**config.mk**
```make
export PLATFORM = ihp-sg13g2
export DESIGN_NAME = tic_tac_toe_ctrl
export DESIGN_NICKNAME = d
export VERILOG_FILES = /design/src/rtl/tic_tac_toe_ctrl.sv
export SDC_FILE = /design/constraint.sdc
export NUM_CORES = 1
export LEC_CHECK = 0
export BUFFER_PORTS_ARGS = -buffer_cell sg13g2_buf_2
export CORE_MARGIN = 20
export CORE_UTILIZATION = 54
export DETAILED_ROUTE_END_ITERATION = 16
export PLACE_DENSITY = 0.95
export SLEW_MARGIN = 20
export SYNTH_ARGS = -nofsm -noshare
export SYNTH_HDL_FRONTEND = slang
export SYNTH_SLANG_ARGS = --single-unit
```
**constraint.sdc**
```tcl
create_clock -name clk -period 3.6 [get_ports clk]
set_input_delay 0.36 -clock clk [delete_from_list [all_inputs] [get_ports clk]]
set_output_delay 0.36 -clock clk [all_outputs]
set_load 0.01 [all_outputs]
```
**src/rtl/tic_tac_toe_ctrl.sv**
```systemverilog
// Tic-tac-toe game controller.
//
// Holds the 3x3 board, takes moves from alternating players, rejects illegal
// moves, and after every accepted move spends one cycle checking the board for
// a winning line or a full-board draw.
//
// Ports:
//   clk         single clock, rising edge
//   rst_n       synchronous active-low reset
//   new_game    one-cycle request to clear the board and restart
//   move_valid  move request qualifier
//   move_idx    target cell 1..9, row-major (1 = top-left)
//   move_ready  a move can be accepted this cycle (decode of state only)
//   X1..X9      cell contents as ASCII: "X", "O" or " "
//   turn_o      player to move: 0 = X, 1 = O
//   illegal     one-cycle pulse for a rejected move
//   game_over   game finished, held until a new game
//   winner      00 none, 01 X, 10 O, 11 draw
//   move_count  accepted moves in the current game, 0..9
module tic_tac_toe_ctrl #(
   parameter bit FIRST_O = 1'b0
) (
   input  logic       clk,
   input  logic       rst_n,
   input  logic       new_game,
   input  logic       move_valid,
   input  logic [3:0] move_idx,
   output logic       move_ready,
   output logic [0:7] X1,
   output logic [0:7] X2,
   output logic [0:7] X3,
   output logic [0:7] X4,
   output logic [0:7] X5,
   output logic [0:7] X6,
   output logic [0:7] X7,
   output logic [0:7] X8,
   output logic [0:7] X9,
   output logic       turn_o,
   output logic       illegal,
   output logic       game_over,
   output logic [1:0] winner,
   output logic [3:0] move_count
);

   typedef enum logic [1:0] {
      StPlay,
      StCheck,
      StDone
   } state_e;

   typedef enum logic [1:0] {
      MarkEmpty = 2'b00,
      MarkX     = 2'b01,
      MarkO     = 2'b10
   } mark_e;

   localparam logic [1:0] WinNone = 2'b00;
   localparam logic [1:0] WinX    = 2'b01;
   localparam logic [1:0] WinO    = 2'b10;
   localparam logic [1:0] WinDraw = 2'b11;

   state_e     state_q, state_d;
   mark_e      cell_q [9];
   mark_e      cell_d [9];
   logic       turn_q, turn_d;
   logic       illegal_q, illegal_d;
   logic       game_over_q, game_over_d;
   logic [1:0] winner_q, winner_d;
   logic [3:0] count_q, count_d;

   mark_e mover;
   logic  target_free;
   logic  line_win;

   function automatic logic three(input mark_e a, input mark_e b, input mark_e c,
                                  input mark_e m);
      return (a == m) && (b == m) && (c == m);
   endfunction

   function automatic logic [7:0] to_ascii(input mark_e m);
      unique case (m)
         MarkX:   return 8'h58;
         MarkO:   return 8'h4F;
         default: return 8'h20;
      endcase
   endfunction

   assign mover = turn_q ? MarkO : MarkX;

   // Only the player who just moved can have completed a line.
   always_comb begin
      line_win = three(cell_q[0], cell_q[1], cell_q[2], mover) |
                 three(cell_q[3], cell_q[4], cell_q[5], mover) |
                 three(cell_q[6], cell_q[7], cell_q[8], mover) |
                 three(cell_q[0], cell_q[3], cell_q[6], mover) |
                 three(cell_q[1], cell_q[4], cell_q[7], mover) |
                 three(cell_q[2], cell_q[5], cell_q[8], mover) |
                 three(cell_q[0], cell_q[4], cell_q[8], mover) |
                 three(cell_q[2], cell_q[4], cell_q[6], mover);
   end

   // Out-of-range indices never match a cell, so they read as not free.
   always_comb begin
      target_free = 1'b0;
      for (int i = 0; i < 9; i++) begin
         if (move_idx == 4'(i + 1)) begin
            target_free = (cell_q[i] == MarkEmpty);
         end
      end
   end

   always_comb begin
      state_d     = state_q;
      cell_d      = cell_q;
      turn_d      = turn_q;
      illegal_d   = 1'b0;
      game_over_d = game_over_q;
      winner_d    = winner_q;
      count_d     = count_q;

      if (new_game) begin
         state_d = StPlay;
         for (int i = 0; i < 9; i++) begin
            cell_d[i] = MarkEmpty;
         end
         turn_d      = FIRST_O;
         game_over_d = 1'b0;
         winner_d    = WinNone;
         count_d     = 4'd0;
      end else begin
         unique case (state_q)
            StPlay: begin
               if (move_valid) begin
                  if (target_free) begin
                     for (int i = 0; i < 9; i++) begin
                        if (move_idx == 4'(i + 1)) begin
                           cell_d[i] = mover;
                        end
                     end
                     count_d = (count_q == 4'd9) ? 4'd9 : count_q + 4'd1;
                     state_d = StCheck;
                  end else begin
                     illegal_d = 1'b1;
                  end
               end
            end
            StCheck: begin
               if (line_win) begin
                  winner_d    = turn_q ? WinO : WinX;
                  game_over_d = 1'b1;
                  state_d     = StDone;
               end else if (count_q == 4'd9) begin
                  winner_d    = WinDraw;
                  game_over_d = 1'b1;
                  state_d     = StDone;
               end else begin
                  turn_d  = ~turn_q;
                  state_d = StPlay;
               end
            end
            StDone: begin
               state_d = StDone;
            end
            default: begin
               state_d = StPlay;
            end
         endcase
      end
   end

   always_ff @(posedge clk) begin
      if (!rst_n) begin
         state_q <= StPlay;
         for (int i = 0; i < 9; i++) begin
            cell_q[i] <= MarkEmpty;
         end
         turn_q      <= FIRST_O;
         illegal_q   <= 1'b0;
         game_over_q <= 1'b0;
         winner_q    <= WinNone;
         count_q     <= 4'd0;
      end else begin
         state_q     <= state_d;
         cell_q      <= cell_d;
         turn_q      <= turn_d;
         illegal_q   <= illegal_d;
         game_over_q <= game_over_d;
         winner_q    <= winner_d;
         count_q     <= count_d;
      end
   end

   assign move_ready = (state_q == StPlay);
   assign X1         = to_ascii(cell_q[0]);
   assign X2         = to_ascii(cell_q[1]);
   assign X3         = to_ascii(cell_q[2]);
   assign X4         = to_ascii(cell_q[3]);
   assign X5         = to_ascii(cell_q[4]);
   assign X6         = to_ascii(cell_q[5]);
   assign X7         = to_ascii(cell_q[6]);
   assign X8         = to_ascii(cell_q[7]);
   assign X9         = to_ascii(cell_q[8]);
   assign turn_o     = turn_q;
   assign illegal    = illegal_q;
   assign game_over  = game_over_q;
   assign winner     = winner_q;
   assign move_count = count_q;

endmodule

```
**ihp-sg13g2_excerpts/config.mk**
```make
# Some lines of ihp-sg13g2/config.mk
# A value set with ?= is a default, which the design's own settings replace.
export DONT_USE_CELLS += \
sg13g2_lgcp_1 \
sg13g2_sighold \
sg13g2_slgcp_1 \
sg13g2_dfrbp_2
export IO_PLACER_V ?= Metal2
export IO_PLACER_H ?= Metal3
export MIN_ROUTING_LAYER    ?= Metal2
export MAX_ROUTING_LAYER    ?= Metal5
```
**ihp-sg13g2_excerpts/tech.lef**
```lef
# Some lines of ihp-sg13g2/lef/sg13g2_tech.lef
LAYER Metal2
  TYPE ROUTING ;
  DIRECTION VERTICAL ;
  PITCH 0.48 ;
  WIDTH 0.20 ;
END Metal2
LAYER Metal3
  TYPE ROUTING ;
  DIRECTION HORIZONTAL ;
  PITCH 0.42 ;
  WIDTH 0.20 ;
END Metal3
LAYER Metal4
  TYPE ROUTING ;
  DIRECTION VERTICAL ;
  PITCH 0.48 ;
  WIDTH 0.20 ;
END Metal4
LAYER Metal5
  TYPE ROUTING ;
  DIRECTION HORIZONTAL ;
  PITCH 0.42 ;
  WIDTH 0.20 ;
END Metal5
# Some lines of ihp-sg13g2/lef/sg13g2_stdcell.lef
SITE CoreSite
  CLASS CORE ;
  SIZE 0.48 BY 3.78 ;
END CoreSite
```
**ihp-sg13g2_excerpts/setRC.tcl**
```tcl
# Some lines of ihp-sg13g2/setRC.tcl
# Resistance in kohm and capacitance in pF, per um of wire. Final timing uses extracted values instead.
set_layer_rc -layer Metal2 -resistance 2.53519E-03 -capacitance 1.69121E-04
set_layer_rc -layer Metal3 -resistance 1.54329E-03 -capacitance 1.82832E-04
set_layer_rc -layer Metal4 -resistance 6.31424E-04 -capacitance 1.66454E-04
set_layer_rc -layer Metal5 -resistance 6.84051E-04 -capacitance 8.57431E-05
set_wire_rc -signal -resistance 2.07259E-03 -capacitance 1.73072E-04
set_wire_rc -clock -resistance 2.48603E-03 -capacitance 1.44812E-04
```
**ihp-sg13g2_excerpts/cells.lib**
```liberty
/* Parts of the Liberty data used for synthesis and timing (excerpt, values as in the source). It
   holds, for a selection of cell families, the type with the most instances after synthesis (run
   1). It also covers part of the worst setup path after synthesis (run 1). Delay tables are given
   for some arcs of that path. Where several tables fit an arc's edges, the slowest sets its delay;
   tables that set no delay on this path are left out. Everything else is left out. */
/* ihp-sg13g2/lib/sg13g2_stdcell_typ_1p20V_25C.lib */
library (sg13g2_stdcell_typ_1p20V_25C) {
  delay_model : table_lookup;
  capacitive_load_unit (1,pf);
  leakage_power_unit : "1pW";
  time_unit : "1ns";
  voltage_unit : "1V";
  input_threshold_pct_fall : 50;
  input_threshold_pct_rise : 50;
  nom_temperature : 25;
  nom_voltage : 1.2;
  output_threshold_pct_fall : 50;
  output_threshold_pct_rise : 50;
  slew_lower_threshold_pct_fall : 20;
  slew_lower_threshold_pct_rise : 20;
  slew_upper_threshold_pct_fall : 80;
  slew_upper_threshold_pct_rise : 80;
  operating_conditions (sg13g2_stdcell_typ_1p20V_25C) {
    process : 1;
    temperature : 25;
    voltage : 1.2;
  }
  lu_table_template (TIMING_DELAY_7x7ds1) {
    variable_1 : input_net_transition;
    variable_2 : total_output_net_capacitance;
  }
  cell (sg13g2_buf_1) {
    area : 7.2576;
    cell_leakage_power : 110.317;
    pin (X) {
      direction : "output";
      function : "A";
    }
    pin (A) {
      direction : "input";
      capacitance : 0.00226339;
    }
  }
  cell (sg13g2_dfrbpq_1) {
    area : 48.9888;
    cell_leakage_power : 510.516;
    pin (Q) {
      direction : "output";
      function : "IQ";
    }
    pin (CLK) {
      direction : "input";
      capacitance : 0.00276968;
    }
    pin (D) {
      direction : "input";
      capacitance : 0.00141962;
    }
    pin (RESET_B) {
      direction : "input";
      capacitance : 0.00508666;
    }
    ff (IQ,IQN) {
      clear : "RESET_B'";
      clocked_on : "CLK";
      next_state : "D";
    }
  }
  cell (sg13g2_mux2_1) {
    area : 18.144;
    pin (X) {
      direction : "output";
      function : "(!S*A0)+(S*A1)";
      timing () {
        related_pin : "S";
        timing_sense : negative_unate;
        timing_type : combinational;
        when : "(A0 * !A1)";
        cell_fall (TIMING_DELAY_7x7ds1) {
          index_1 ("0.0186, 0.0966, 0.174, 0.3294, 0.6408, 1.263, 2.5074");
          index_2 ("0.001, 0.0234, 0.039, 0.0648, 0.108, 0.18, 0.3");
          values ( \
            "0.138607, 0.204684, 0.240811, 0.299048, 0.395457, 0.555442, 0.821987", \
            "0.171992, 0.237997, 0.274246, 0.332492, 0.428918, 0.58914, 0.855724", \
            "0.193266, 0.259153, 0.295551, 0.353757, 0.450214, 0.610351, 0.876965", \
            "0.223782, 0.289763, 0.326061, 0.384371, 0.480781, 0.640974, 0.90745", \
            "0.268417, 0.334422, 0.370815, 0.429111, 0.525507, 0.685743, 0.952196", \
            "0.330238, 0.396961, 0.433315, 0.491585, 0.588106, 0.748273, 1.01484", \
            "0.412935, 0.481315, 0.517845, 0.576458, 0.672935, 0.833431, 1.0999" \
          );
        }
      }
    }
    pin (A0) {
      direction : "input";
      capacitance : 0.00278055;
    }
    pin (A1) {
      direction : "input";
      capacitance : 0.00288461;
    }
    pin (S) {
      direction : "input";
      capacitance : 0.00505031;
    }
  }
  cell (sg13g2_nand2b_1) {
    area : 9.072;
    pin (Y) {
      direction : "output";
      function : "!(!A_N*B)";
      timing () {
        related_pin : "A_N";
        timing_sense : positive_unate;
        timing_type : combinational;
        cell_fall (TIMING_DELAY_7x7ds1) {
          index_1 ("0.0186, 0.0966, 0.174, 0.3294, 0.6408, 1.263, 2.5074");
          index_2 ("0.001, 0.0234, 0.039, 0.0648, 0.108, 0.18, 0.3");
          values ( \
            "0.0626503, 0.158686, 0.222765, 0.32854, 0.505194, 0.799829, 1.29049", \
            "0.0948581, 0.191487, 0.25572, 0.361616, 0.538731, 0.83314, 1.32399", \
            "0.11484, 0.211766, 0.276001, 0.381948, 0.558875, 0.853438, 1.34449", \
            "0.142651, 0.240671, 0.305152, 0.411212, 0.588038, 0.882696, 1.37386", \
            "0.179495, 0.280579, 0.34457, 0.450354, 0.627321, 0.922105, 1.41301", \
            "0.224471, 0.333789, 0.397423, 0.502937, 0.67897, 0.973889, 1.46451", \
            "0.27708, 0.403655, 0.467955, 0.573956, 0.750569, 1.04411, 1.53455" \
          );
        }
      }
    }
    pin (A_N) {
      direction : "input";
      capacitance : 0.00224218;
    }
    pin (B) {
      direction : "input";
      capacitance : 0.00302537;
    }
  }
  cell (sg13g2_nor2_1) {
    area : 7.2576;
    cell_leakage_power : 82.9235;
    pin (Y) {
      direction : "output";
      function : "!(A+B)";
    }
    pin (A) {
      direction : "input";
      capacitance : 0.00304068;
    }
    pin (B) {
      direction : "input";
      capacitance : 0.00291906;
    }
  }
  cell (sg13g2_nor4_1) {
    area : 10.8864;
    pin (Y) {
      direction : "output";
      function : "!(A+B+C+D)";
      timing () {
        related_pin : "C";
        timing_sense : negative_unate;
        timing_type : combinational;
        cell_rise (TIMING_DELAY_7x7ds1) {
          index_1 ("0.0186, 0.0966, 0.174, 0.3294, 0.6408, 1.263, 2.5074");
          index_2 ("0.001, 0.0234, 0.039, 0.0648, 0.108, 0.18, 0.3");
          values ( \
            "0.0976314, 0.364548, 0.54786, 0.850522, 1.35733, 2.20188, 3.60953", \
            "0.121566, 0.390387, 0.574334, 0.877756, 1.38513, 2.22972, 3.63807", \
            "0.138547, 0.414868, 0.598958, 0.902999, 1.41077, 2.25563, 3.66303", \
            "0.163263, 0.464243, 0.65016, 0.954189, 1.46602, 2.3075, 3.71508", \
            "0.196513, 0.553397, 0.750414, 1.06015, 1.56927, 2.41505, 3.82401", \
            "0.248166, 0.692321, 0.918785, 1.25439, 1.78005, 2.62844, 4.03674", \
            "0.331906, 0.897811, 1.17703, 1.5711, 2.1554, 3.04668, 4.46944" \
          );
        }
      }
    }
    pin (A) {
      direction : "input";
      capacitance : 0.00298675;
    }
    pin (B) {
      direction : "input";
      capacitance : 0.003003;
    }
    pin (C) {
      direction : "input";
      capacitance : 0.00297233;
    }
    pin (D) {
      direction : "input";
      capacitance : 0.00283259;
    }
  }
}
```
# Use of the excerpt's cells after synthesis (run 1)
# synth_cells_by_type
cell	n	total_area_um2
buf_1	40	290.3
nor2_1	38	275.8
dfrbpq_1	29	1420.7
nand2b_1	14	127.0
nor4_1	8	87.1
mux2_1	4	72.6
types not in the excerpt (24)	132	1269.9
total	265	3543.3

# Cell delays on the worst setup path before layout (run 1)
# Ideal clock, no wire load.
# synth_launch
path_type	input port to flip-flop
port_arrival_ns	0.3600
# synth_arcs
cell	arc	edge_in_out	input_slew_ns	load_cap_pF	cell_delay_ns
nand2b_1	A_N -> Y	fall -> fall	0.0000	0.0113	0.0989
nor4_1	C -> Y	fall -> rise	0.0778	0.0091	0.2125
nor2_1	B -> Y	rise -> fall	0.2142	0.0054	0.0795
and4_2	B -> X	fall -> fall	0.0619	0.0171	0.1271
nor4_2	C -> Y	fall -> rise	0.0447	0.0051	0.1241
mux2_1	S -> X	rise -> fall	0.1140	0.0014	0.1780
# synth_capture
arrival_time_ns	1.1802
t_required_ns	3.4782
path_slack_ns	2.2980

==> results.json, run 1 <==
{
  "relSlewSlack_pct": 88.6,
  "layout.nets": 366,
  "reg2reg_depth": 7,
  "dp_hpwl_mm": 7.08,
  "rsz0062_at_grt": "no",
  "critPathMaxFanout": 8,
  "post_cts_resized": 0,
  "clk_pin_slew_worst_paths_ps": 40,
  "area_growth_pct": 24.5,
  "cts_tree": "done",
  "p_sw_share_pct": 16.6,
  "ir_drop_mv": 1.21,
  "drc_errors": 0,
  "r2r_setup_slack_ps": 2170,
  "drive_above_1_share_pct": 27.0,
  "antenna_left": 0,
  "drt_pass1_iterations": 4,
  "cts_inserted_buffers": 9,
  "worst_pin_slew_ps": 287,
  "vias": 1952,
  "viasPerCell": 5.44,
  "hold_viol": 0,
  "wl_per_cell_um": 23.4,
  "cts_hold_buf": 0,
  "die_x_um": 121,
  "drv_slew": 0,
  "path_class": "reg2reg",
  "fmax_ghz": 0.698,
  "fin_crit_sh_pct": 39.8,
  "grt_overflow": 0,
  "min_period_ps": 1430,
  "syn_inst": 265,
  "io_buffer_count": 80,
  "p_int_mw": 0.545,
  "die_h_um": 121,
  "ys_seq_elements": 29,
  "gp_congestion": 0.480,
  "die_area_um2": 14600,
  "start_kind": "flip-flop",
  "outcome": "finished clean",
  "drv_fanout": 0,
  "yosysWarnings": 1,
  "clock_power_share_pct": 26.7,
  "leakagePower_nw": 132,
  "core_um2": 6100,
  "clock_path_buffers": 2,
  "crit_path_start": "turn_o",
  "maxCapViolCount": 0,
  "grt_max_degree": 9,
  "power_frac_seq_pct": 67.3,
  "crit_chain": "buf_1 -> nand2b_1 -> nor3_1 -> or4_1 -> a221oi_1 -> nand4_1 -> mux2_1",
  "fin_setup_tns_ps": 0,
  "netlist_area_um2": 3540,
  "syn_avg_cell_area_um2": 13.4,
  "wl_mm": 8.40,
  "finClkSkew_ps": 4.84,
  "nFillCells": 285,
  "seq_area_frac_synth_pct": 40.1,
  "combinationalPowerShare_pct": 6.0,
  "setup_viol": 0,
  "dr.first_iter.drc_count": 152,
  "multiInputGateArea_um2": 1670,
  "crit_arrival_ps": 1540,
  "endpoint": "turn_o",
  "cts_setup_buffers": 0,
  "grt_pass1_wl_mm": 12.8,
  "hp-class": "reg2reg",
  "rr_startpoint": "turn_o",
  "required_ps": 3700,
  "end_kind": "flip-flop",
  "grt_use_total_pct": 8.12,
  "ios": 90,
  "antennaDiodeCount": 0,
  "r2r-end": "turn_o",
  "power.density_nw_per_um2": 148,
  "antenna_found_initial": 0,
  "h-tree-depth": 3,
  "n_tap_cell": 0,
  "cts-root-buf": "buf_4",
  "power_mw": 0.654,
  "switching_power_mw": 0.108,
  "num_rows": 20,
  "seq_area_um2": 1420,
  "grt_pass1_vias": 1908,
  "slowest_stage": "dfrbpq_1",
  "dominantRegCellSynth": "dfrbpq_1",
  "clk_latency_ps": 220,
  "yosysUniqueCellTypes": 30,
  "crit_path_max_incr_delay_ps": 220,
  "cts.sinks": 29,
  "initial_core_util_pct": 58.1
}
per-stage QoR:
step / utilization [%] / instance area (um2) / hold WS (ps) / instances / worst slack (ps)
2_1_floorplan: - / 3800 / 280 / 301 / 2300
3_3_place_gp: 70.0 / 4270 / 273 / 347 / 2150
4_1_cts: 72.4 / 4410 / 296 / 359 / 2190
6_report: 72.4 / 4410 / 292 / 359 / 2170
5_1_grt: 72.4 / 4410 / 324 / 359 / 2100
3_5_place_dp: 70.0 / 4270 / 285 / 347 / 2070
routing by layer:
layer   up-vias  GRT usage [%]  wire, um  share of wire (%)
Metal5        -              0        25               0.30
Metal4        2          0.231       347                4.1
Metal3       81           11.8      3610                 43
Metal2      845           21.8      4420                 53
Metal1     1024              -         -                  -
power by group through the flow:
stage          Sequential [mW]  Clock [mW]  Combinational, mW
5_1_grt                  0.440       0.191             0.0441
6_report                 0.440       0.174             0.0394
3_5_place_dp             0.445           0             0.0380
4_1_cts                  0.440       0.178             0.0381
2_1_floorplan            0.445           0             0.0280
3_3_place_gp             0.445           0             0.0370
cells by family after synthesis:
family	after synthesis	share of synthesized area (%)
compound gates	38	11.2
buf+inv	63	12.3
flops	29	40.1
mux	4	2.05
other cells	2	0.410
simple gates	129	33.9
cells in the mapped netlist, drive strengths merged, types with 4 or more instances:
cell type / n / area (um2)
inv: 21 / 114
and2: 8 / 72.6
nor2: 39 / 287
nor4: 12 / 174
a221oi: 6 / 87.1
o21ai: 4 / 36.3
buf: 42 / 323
a22oi: 5 / 54.2
or2: 9 / 81.6
nor3: 12 / 109
nand2: 8 / 58.1
mux2: 4 / 72.6
dfrbpq: 29 / 1420
nand2b: 16 / 156
nor2b: 14 / 127
a21oi: 20 / 181
critical path: cells and delay by family (launching register included):
kind                   cells  cell delay [ps]
buffers and inverters      1              180
flip-flops                 1              220
multiplexers               1              170
AO/OA/AOI/OAI              1              190
AND/OR/NAND/NOR            4              550
state kept, by name, summed over array words and instances (netlist names):
register and flops:
cell_q 18, game_over 1, illegal 1, move_count 4
state_q 2, turn_o 1, winner 2
worst min-delay path by stage:
stage                     slack, ps  startpoint        end  cells past startpoint
after floorplan                 280   cell_q[5]  cell_q[5]                      2
after global placement          270   game_over  game_over                      2
after detailed placement        290   game_over  game_over                      2
after CTS                       300   game_over  game_over                      2
after global routing            320   game_over  game_over                      2
final                           290   game_over  game_over                      2
cells in the final DEF (no fill, tap or decap), types with 12 or more instances in the layout:
cell type	Yosys	routed
tiehi	1	29
a21oi_1	20	20
dfrbpq_1	29	29
nor3_1	12	12
buf_2	1	80
inv_1	21	24
nor2_1	38	38
nand2b_1	14	14
nor2b_1	14	14
final cells by class:
class,instances,share of cell area (%)
timing repair buffer,88,17.8
clock inverter,3,0.370
tie,38,6.25
clock buffer,9,2.96
sequential,29,32.2
inverter,21,2.59
multi-input combinational,171,37.9
No activity file was read; power rests on OpenSTA's default activity.
==> inputs of run 2 (changes only) <==
--- a/config.mk
+++ b/config.mk
@@ -7,9 +7,9 @@
 export LEC_CHECK = 0
 export BUFFER_PORTS_ARGS = -buffer_cell sg13g2_buf_2
 export CORE_MARGIN = 20
-export CORE_UTILIZATION = 54
+export CORE_UTILIZATION = 50
 export DETAILED_ROUTE_END_ITERATION = 16
-export PLACE_DENSITY = 0.95
+export PLACE_DENSITY = 0.92
 export SLEW_MARGIN = 20
 export SYNTH_ARGS = -nofsm -noshare
 export SYNTH_HDL_FRONTEND = slang
==> constraint.sdc (replaced) <==
create_clock -name clk -period 1.5 [get_ports clk]
set_input_delay 0.15 -clock clk [delete_from_list [all_inputs] [get_ports clk]]
set_output_delay 0.15 -clock clk [all_outputs]
set_load 0.01 [all_outputs]
==> run 2 against run 1 <==
Compared with the run above: final area grew 0.33%; combinational power grew 150%; worst setup slack lost 2000 ps; fmax grew 4.6%; non-clock buffer count grew 2; core utilization shrank 6.0 points.
==> results.json, run 2 (synthesis gave the netlist of run 1 again) <==
{
  "outcome": "finished clean",
  "antenna_found_initial": 0,
  "drive_above_1_share_pct": 26.9,
  "start_kind": "flip-flop",
  "area_growth_pct": 24.9,
  "cts_setup_buffers": 0,
  "vias": 2008,
  "h-tree-depth": 3,
  "grt_max_degree": 9,
  "fmax_ghz": 0.730,
  "cts_tree": "done",
  "initial_core_util_pct": 53.1,
  "r2r_setup_slack_ps": 130,
  "grt_overflow": 0,
  "power.density_nw_per_um2": 355,
  "core_um2": 6670,
  "post_cts_resized": 0,
  "p_sw_share_pct": 16.6,
  "multiInputGateArea_um2": 1670,
  "worst_pin_slew_ps": 291,
  "seq_area_um2": 1420,
  "combinationalPowerShare_pct": 6.2,
  "maxCapViolCount": 0,
  "largest_reg_flops": 18,
  "clock_path_buffers": 2,
  "drv_fanout": 0,
  "wl_per_cell_um": 24.1,
  "wl_mm": 8.71,
  "relSlewSlack_pct": 88.4,
  "num_rows": 21,
  "fin_setup_tns_ps": 0,
  "crit_arrival_ps": 1450,
  "finClkSkew_ps": 5.60,
  "regMostFlops": "cell_q",
  "power_mw": 1.57,
  "r2r-end": "winner[1]",
  "cts.sinks": 29,
  "hold_viol": 0,
  "grt_pass1_vias": 1915,
  "clk_latency_ps": 220,
  "gp_congestion": 0.556,
  "p_int_mw": 1.31,
  "antenna_left": 0,
  "dr.first_iter.drc_count": 167,
  "drt_pass1_iterations": 4,
  "rr_startpoint": "turn_o",
  "crit_path_start": "turn_o",
  "antennaDiodeCount": 0,
  "n_tap_cell": 0,
  "reg2reg_depth": 7,
  "ir_drop_mv": 1.91,
  "die_x_um": 124,
  "dp_hpwl_mm": 7.30,
  "layout_commonest_cell": "buf_2",
  "cts-root-buf": "buf_4",
  "ios": 90,
  "layout.nets": 368,
  "power_frac_seq_pct": 67.2,
  "grt_use_total_pct": 7.71,
  "die_area_um2": 15400,
  "hold-path-cell-count": 3,
  "final_cell_mix": "buf_2, nor2_1, dfrbpq_1, tiehi, inv_1",
  "cts_hold_buf": 0,
  "viasPerCell": 5.56,
  "drv_slew": 0,
  "cts_inserted_buffers": 9,
  "required_ps": 1580,
  "path_class": "reg2reg",
  "endpoint": "winner[1]",
  "nFillCells": 339,
  "rsz0062_at_grt": "no",
  "clk_pin_slew_worst_paths_ps": 40,
  "hp-class": "in2reg",
  "critPathMaxFanout": 8,
  "die_h_um": 124,
  "min_period_ps": 1370,
  "leakagePower_nw": 164,
  "io_buffer_count": 80,
  "grt_pass1_wl_mm": 13.1,
  "end_kind": "flip-flop",
  "setup_viol": 0,
  "clock_power_share_pct": 26.6,
  "drc_errors": 0,
  "switching_power_mw": 0.261,
  "fin_crit_sh_pct": 91.4
}
## run 2: cell types whose count changed in the layout (fill, tap and decap cells not counted), sizes merged
cell,change
buf,+2
## run 2: layout make-up
cell class | count | share of cell area [%]
Multi-Input combinational cell | 171 | 37.7
Clock inverter | 3 | 0.369
Inverter | 21 | 2.58
Sequential cell | 29 | 32.1
Tie cell | 38 | 6.23
Clock buffer | 9 | 2.95
Timing Repair Buffer | 90 | 18.0
## run 2: routing by layer
metal / share of wire [%] / track usage (%) / vias to the layer above / wire length, um
Metal1: - / - / 1029 / -
Metal2: 56 / 21.4 / 896 / 4910
Metal3: 40 / 10.6 / 83 / 3470
Metal4: 3.8 / 0.181 / 0 / 331
Metal5: 0 / 0 / - / 0
## run 2: per-stage QoR
step           area [um2]  setup slack, ps  hold WS (ps)  std cells  util (%)
5_1_grt              4430             8.17           180        361      66.4
6_report             4430              130           179        361      66.4
4_1_cts              4420              127           170        360      66.3
3_5_place_dp         4270              143           278        348      64.1
3_3_place_gp         4270              231           275        348      64.1
2_1_floorplan        3800              317           280        301         -
## run 2: power groups by stage
| stage | Clock [mW] | Combinational [mW] | Sequential, mW |
|---|---|---|---|
| floorplan | 0 | 0.0670 | 1.07 |
| global placement | 0 | 0.0895 | 1.07 |
| detailed placement | 0 | 0.0922 | 1.07 |
| CTS | 0.419 | 0.0929 | 1.06 |
| global route | 0.455 | 0.108 | 1.06 |
| finish | 0.418 | 0.0968 | 1.06 |
## run 2: critical path: stages (launching register included)
cell	delay [ps]
dfrbpq_1	260
buf_1	200
nor3_1	100
or2_1	160
a221oi_1	180
nand3_1	130
buf_1	100
a221oi_1	110
## run 2: worst min path at each step
stage,startpoint,endpoint,slack (ps)
final,rst_n,cell_q[14],180
after global routing,rst_n,cell_q[14],180
after CTS,rst_n,cell_q[14],170
after detailed placement,game_over,game_over,280
after global placement,game_over,game_over,270
after floorplan,cell_q[5],cell_q[5],280
==> inputs of run 3 (changes only) <==
--- a/config.mk
+++ b/config.mk
@@ -7,9 +7,9 @@
 export LEC_CHECK = 0
 export BUFFER_PORTS_ARGS = -buffer_cell sg13g2_buf_2
 export CORE_MARGIN = 20
-export CORE_UTILIZATION = 50
+export CORE_UTILIZATION = 25
 export DETAILED_ROUTE_END_ITERATION = 16
-export PLACE_DENSITY = 0.92
+export PLACE_DENSITY = 0.56
 export SLEW_MARGIN = 20
 export SYNTH_ARGS = -nofsm -noshare
 export SYNTH_HDL_FRONTEND = slang
==> run 3 against run 2 <==
Compared with the run above: non-clock buffer count unchanged; global-route usage down 2.9 points; fmax up 3.3%; first-iteration DRC count down 32%; flip-flop and latch count unchanged; clock-buffer cell count unchanged; critical endpoint is now turn_o; largest cell class unchanged; largest power group unchanged.
==> results.json, run 3 (synthesis gave the netlist of run 1 again) <==
{
  "start_kind": "flip-flop",
  "nFillCells": 929,
  "required_ps": 1600,
  "drv_slew": 0,
  "drc_errors": 0,
  "hp-class": "in2reg",
  "worst_pin_slew_ps": 282,
  "antenna_found_initial": 0,
  "rsz0062_at_grt": "no",
  "cts-root-buf": "buf_4",
  "core_um2": 13400,
  "gp_congestion": 0.565,
  "layout.nets": 368,
  "ios": 90,
  "die_x_um": 159,
  "area_growth_pct": 24.9,
  "fin_cells": 361,
  "cts_tree": "done",
  "r2r-end": "turn_o",
  "reg2reg_depth": 6,
  "grt_overflow": 0,
  "power.density_nw_per_um2": 354,
  "outcome": "finished clean",
  "num_rows": 30,
  "drv_fanout": 0,
  "post_cts_resized": 0,
  "final_cell_mix": "buf_2, nor2_1, dfrbpq_1, tiehi, inv_1",
  "regMostFlops": "cell_q",
  "crit_arrival_ps": 1430,
  "min_period_ps": 1330,
  "maxCapViolCount": 0,
  "cts_hold_buf": 0,
  "vias": 1853,
  "grt_use_total_pct": 4.84,
  "clock_path_buffers": 2,
  "critPathMaxFanout": 8,
  "setup_viol": 0,
  "n_tap_cell": 0,
  "crit_path_start": "turn_o",
  "antenna_left": 0,
  "r2r_setup_slack_ps": 170,
  "fin_crit_sh_pct": 88.4,
  "die_h_um": 159,
  "rr_startpoint": "turn_o",
  "dp_hpwl_mm": 7.49,
  "end_kind": "flip-flop",
  "dp.cells": 349,
  "hold_viol": 0,
  "relSlewSlack_pct": 88.7,
  "fmax_ghz": 0.754,
  "drt_pass1_iterations": 4,
  "die_area_um2": 25300,
  "grt_max_degree": 9,
  "ir_drop_mv": 3.46,
  "leakagePower_nw": 574,
  "initial_core_util_pct": 26.4,
  "h-tree-depth": 3,
  "largest_reg_flops": 18,
  "finClkSkew_ps": 4.98,
  "endpoint": "turn_o",
  "wl_mm": 8.87,
  "clk_pin_slew_worst_paths_ps": 40,
  "cts_inserted_buffers": 9,
  "path_class": "reg2reg",
  "viasPerCell": 5.13,
  "grt_pass1_wl_mm": 13.6,
  "grt_pass1_vias": 1938,
  "cts_setup_buffers": 0,
  "fin_setup_tns_ps": 0,
  "drive_above_1_share_pct": 26.9,
  "wl_per_cell_um": 24.6,
  "fin_util_pct": 32.9,
  "dr.first_iter.drc_count": 114,
  "cts.sinks": 29,
  "layout_commonest_cell": "buf_2",
  "antennaDiodeCount": 0,
  "io_buffer_count": 80,
  "clk_latency_ps": 220
}
==> run 3: area by class of cell <==
class | instances | area, um2 | area share, %
clock buffers | 9 | 131 | 2.95
clock inverters | 3 | 16.3 | 0.369
inverters | 21 | 114 | 2.58
multi-input cells | 171 | 1670 | 37.7
flip-flops and latches | 29 | 1420 | 32.1
tie cells | 38 | 276 | 6.23
repair buffers | 90 | 798 | 18.0
==> run 3: where the power goes <==
part | switching, mW | total (mW) | internal (mW)
combinational | 0.0635 | 0.0955 | 0.0320
sequential | 0.00371 | 1.06 | 1.05
clock | 0.189 | 0.415 | 0.225
total | 0.256 | 1.57 | 1.31
==> run 3: worst min-delay path by stage <==
stage	startpoint	endpoint	cells past startpoint
after global routing	move_valid	move_count[0]	4
after CTS	move_valid	move_count[0]	4
after detailed placement	game_over	game_over	2
final	move_valid	move_count[0]	4
after floorplan	cell_q[5]	cell_q[5]	2
after global placement	game_over	game_over	2
==> run 3: critical path, stage by stage (launching register included) <==
cell and delay (ps):
dfrbpq_1 260, buf_1 180, nor2_1 90, a21o_1 170, a221oi_1 200, nand4_1 160
mux2_1 160
==> run 3: metrics by stage <==
stage | hold WS, ps | setup slack [ps] | cell area (um2) | total power [mW]
floorplan | 280 | 317 | 3800 | 1.13
global placement | 279 | 171 | 4280 | 1.16
detailed placement | 290 | 155 | 4280 | 1.16
CTS | 207 | 191 | 4430 | 1.59
global route | 212 | 78.7 | 4430 | 1.63
finish | 224 | 173 | 4430 | 1.57
==> run 3: layer usage <==
layer   GRT usage [%]  routed length, um  vias to the layer above
Metal3           7.19               3710                       11
Metal4              0                 75                        0
Metal5              0                  0                        -
Metal2           12.8               5090                      814
Metal1              -                  -                     1028
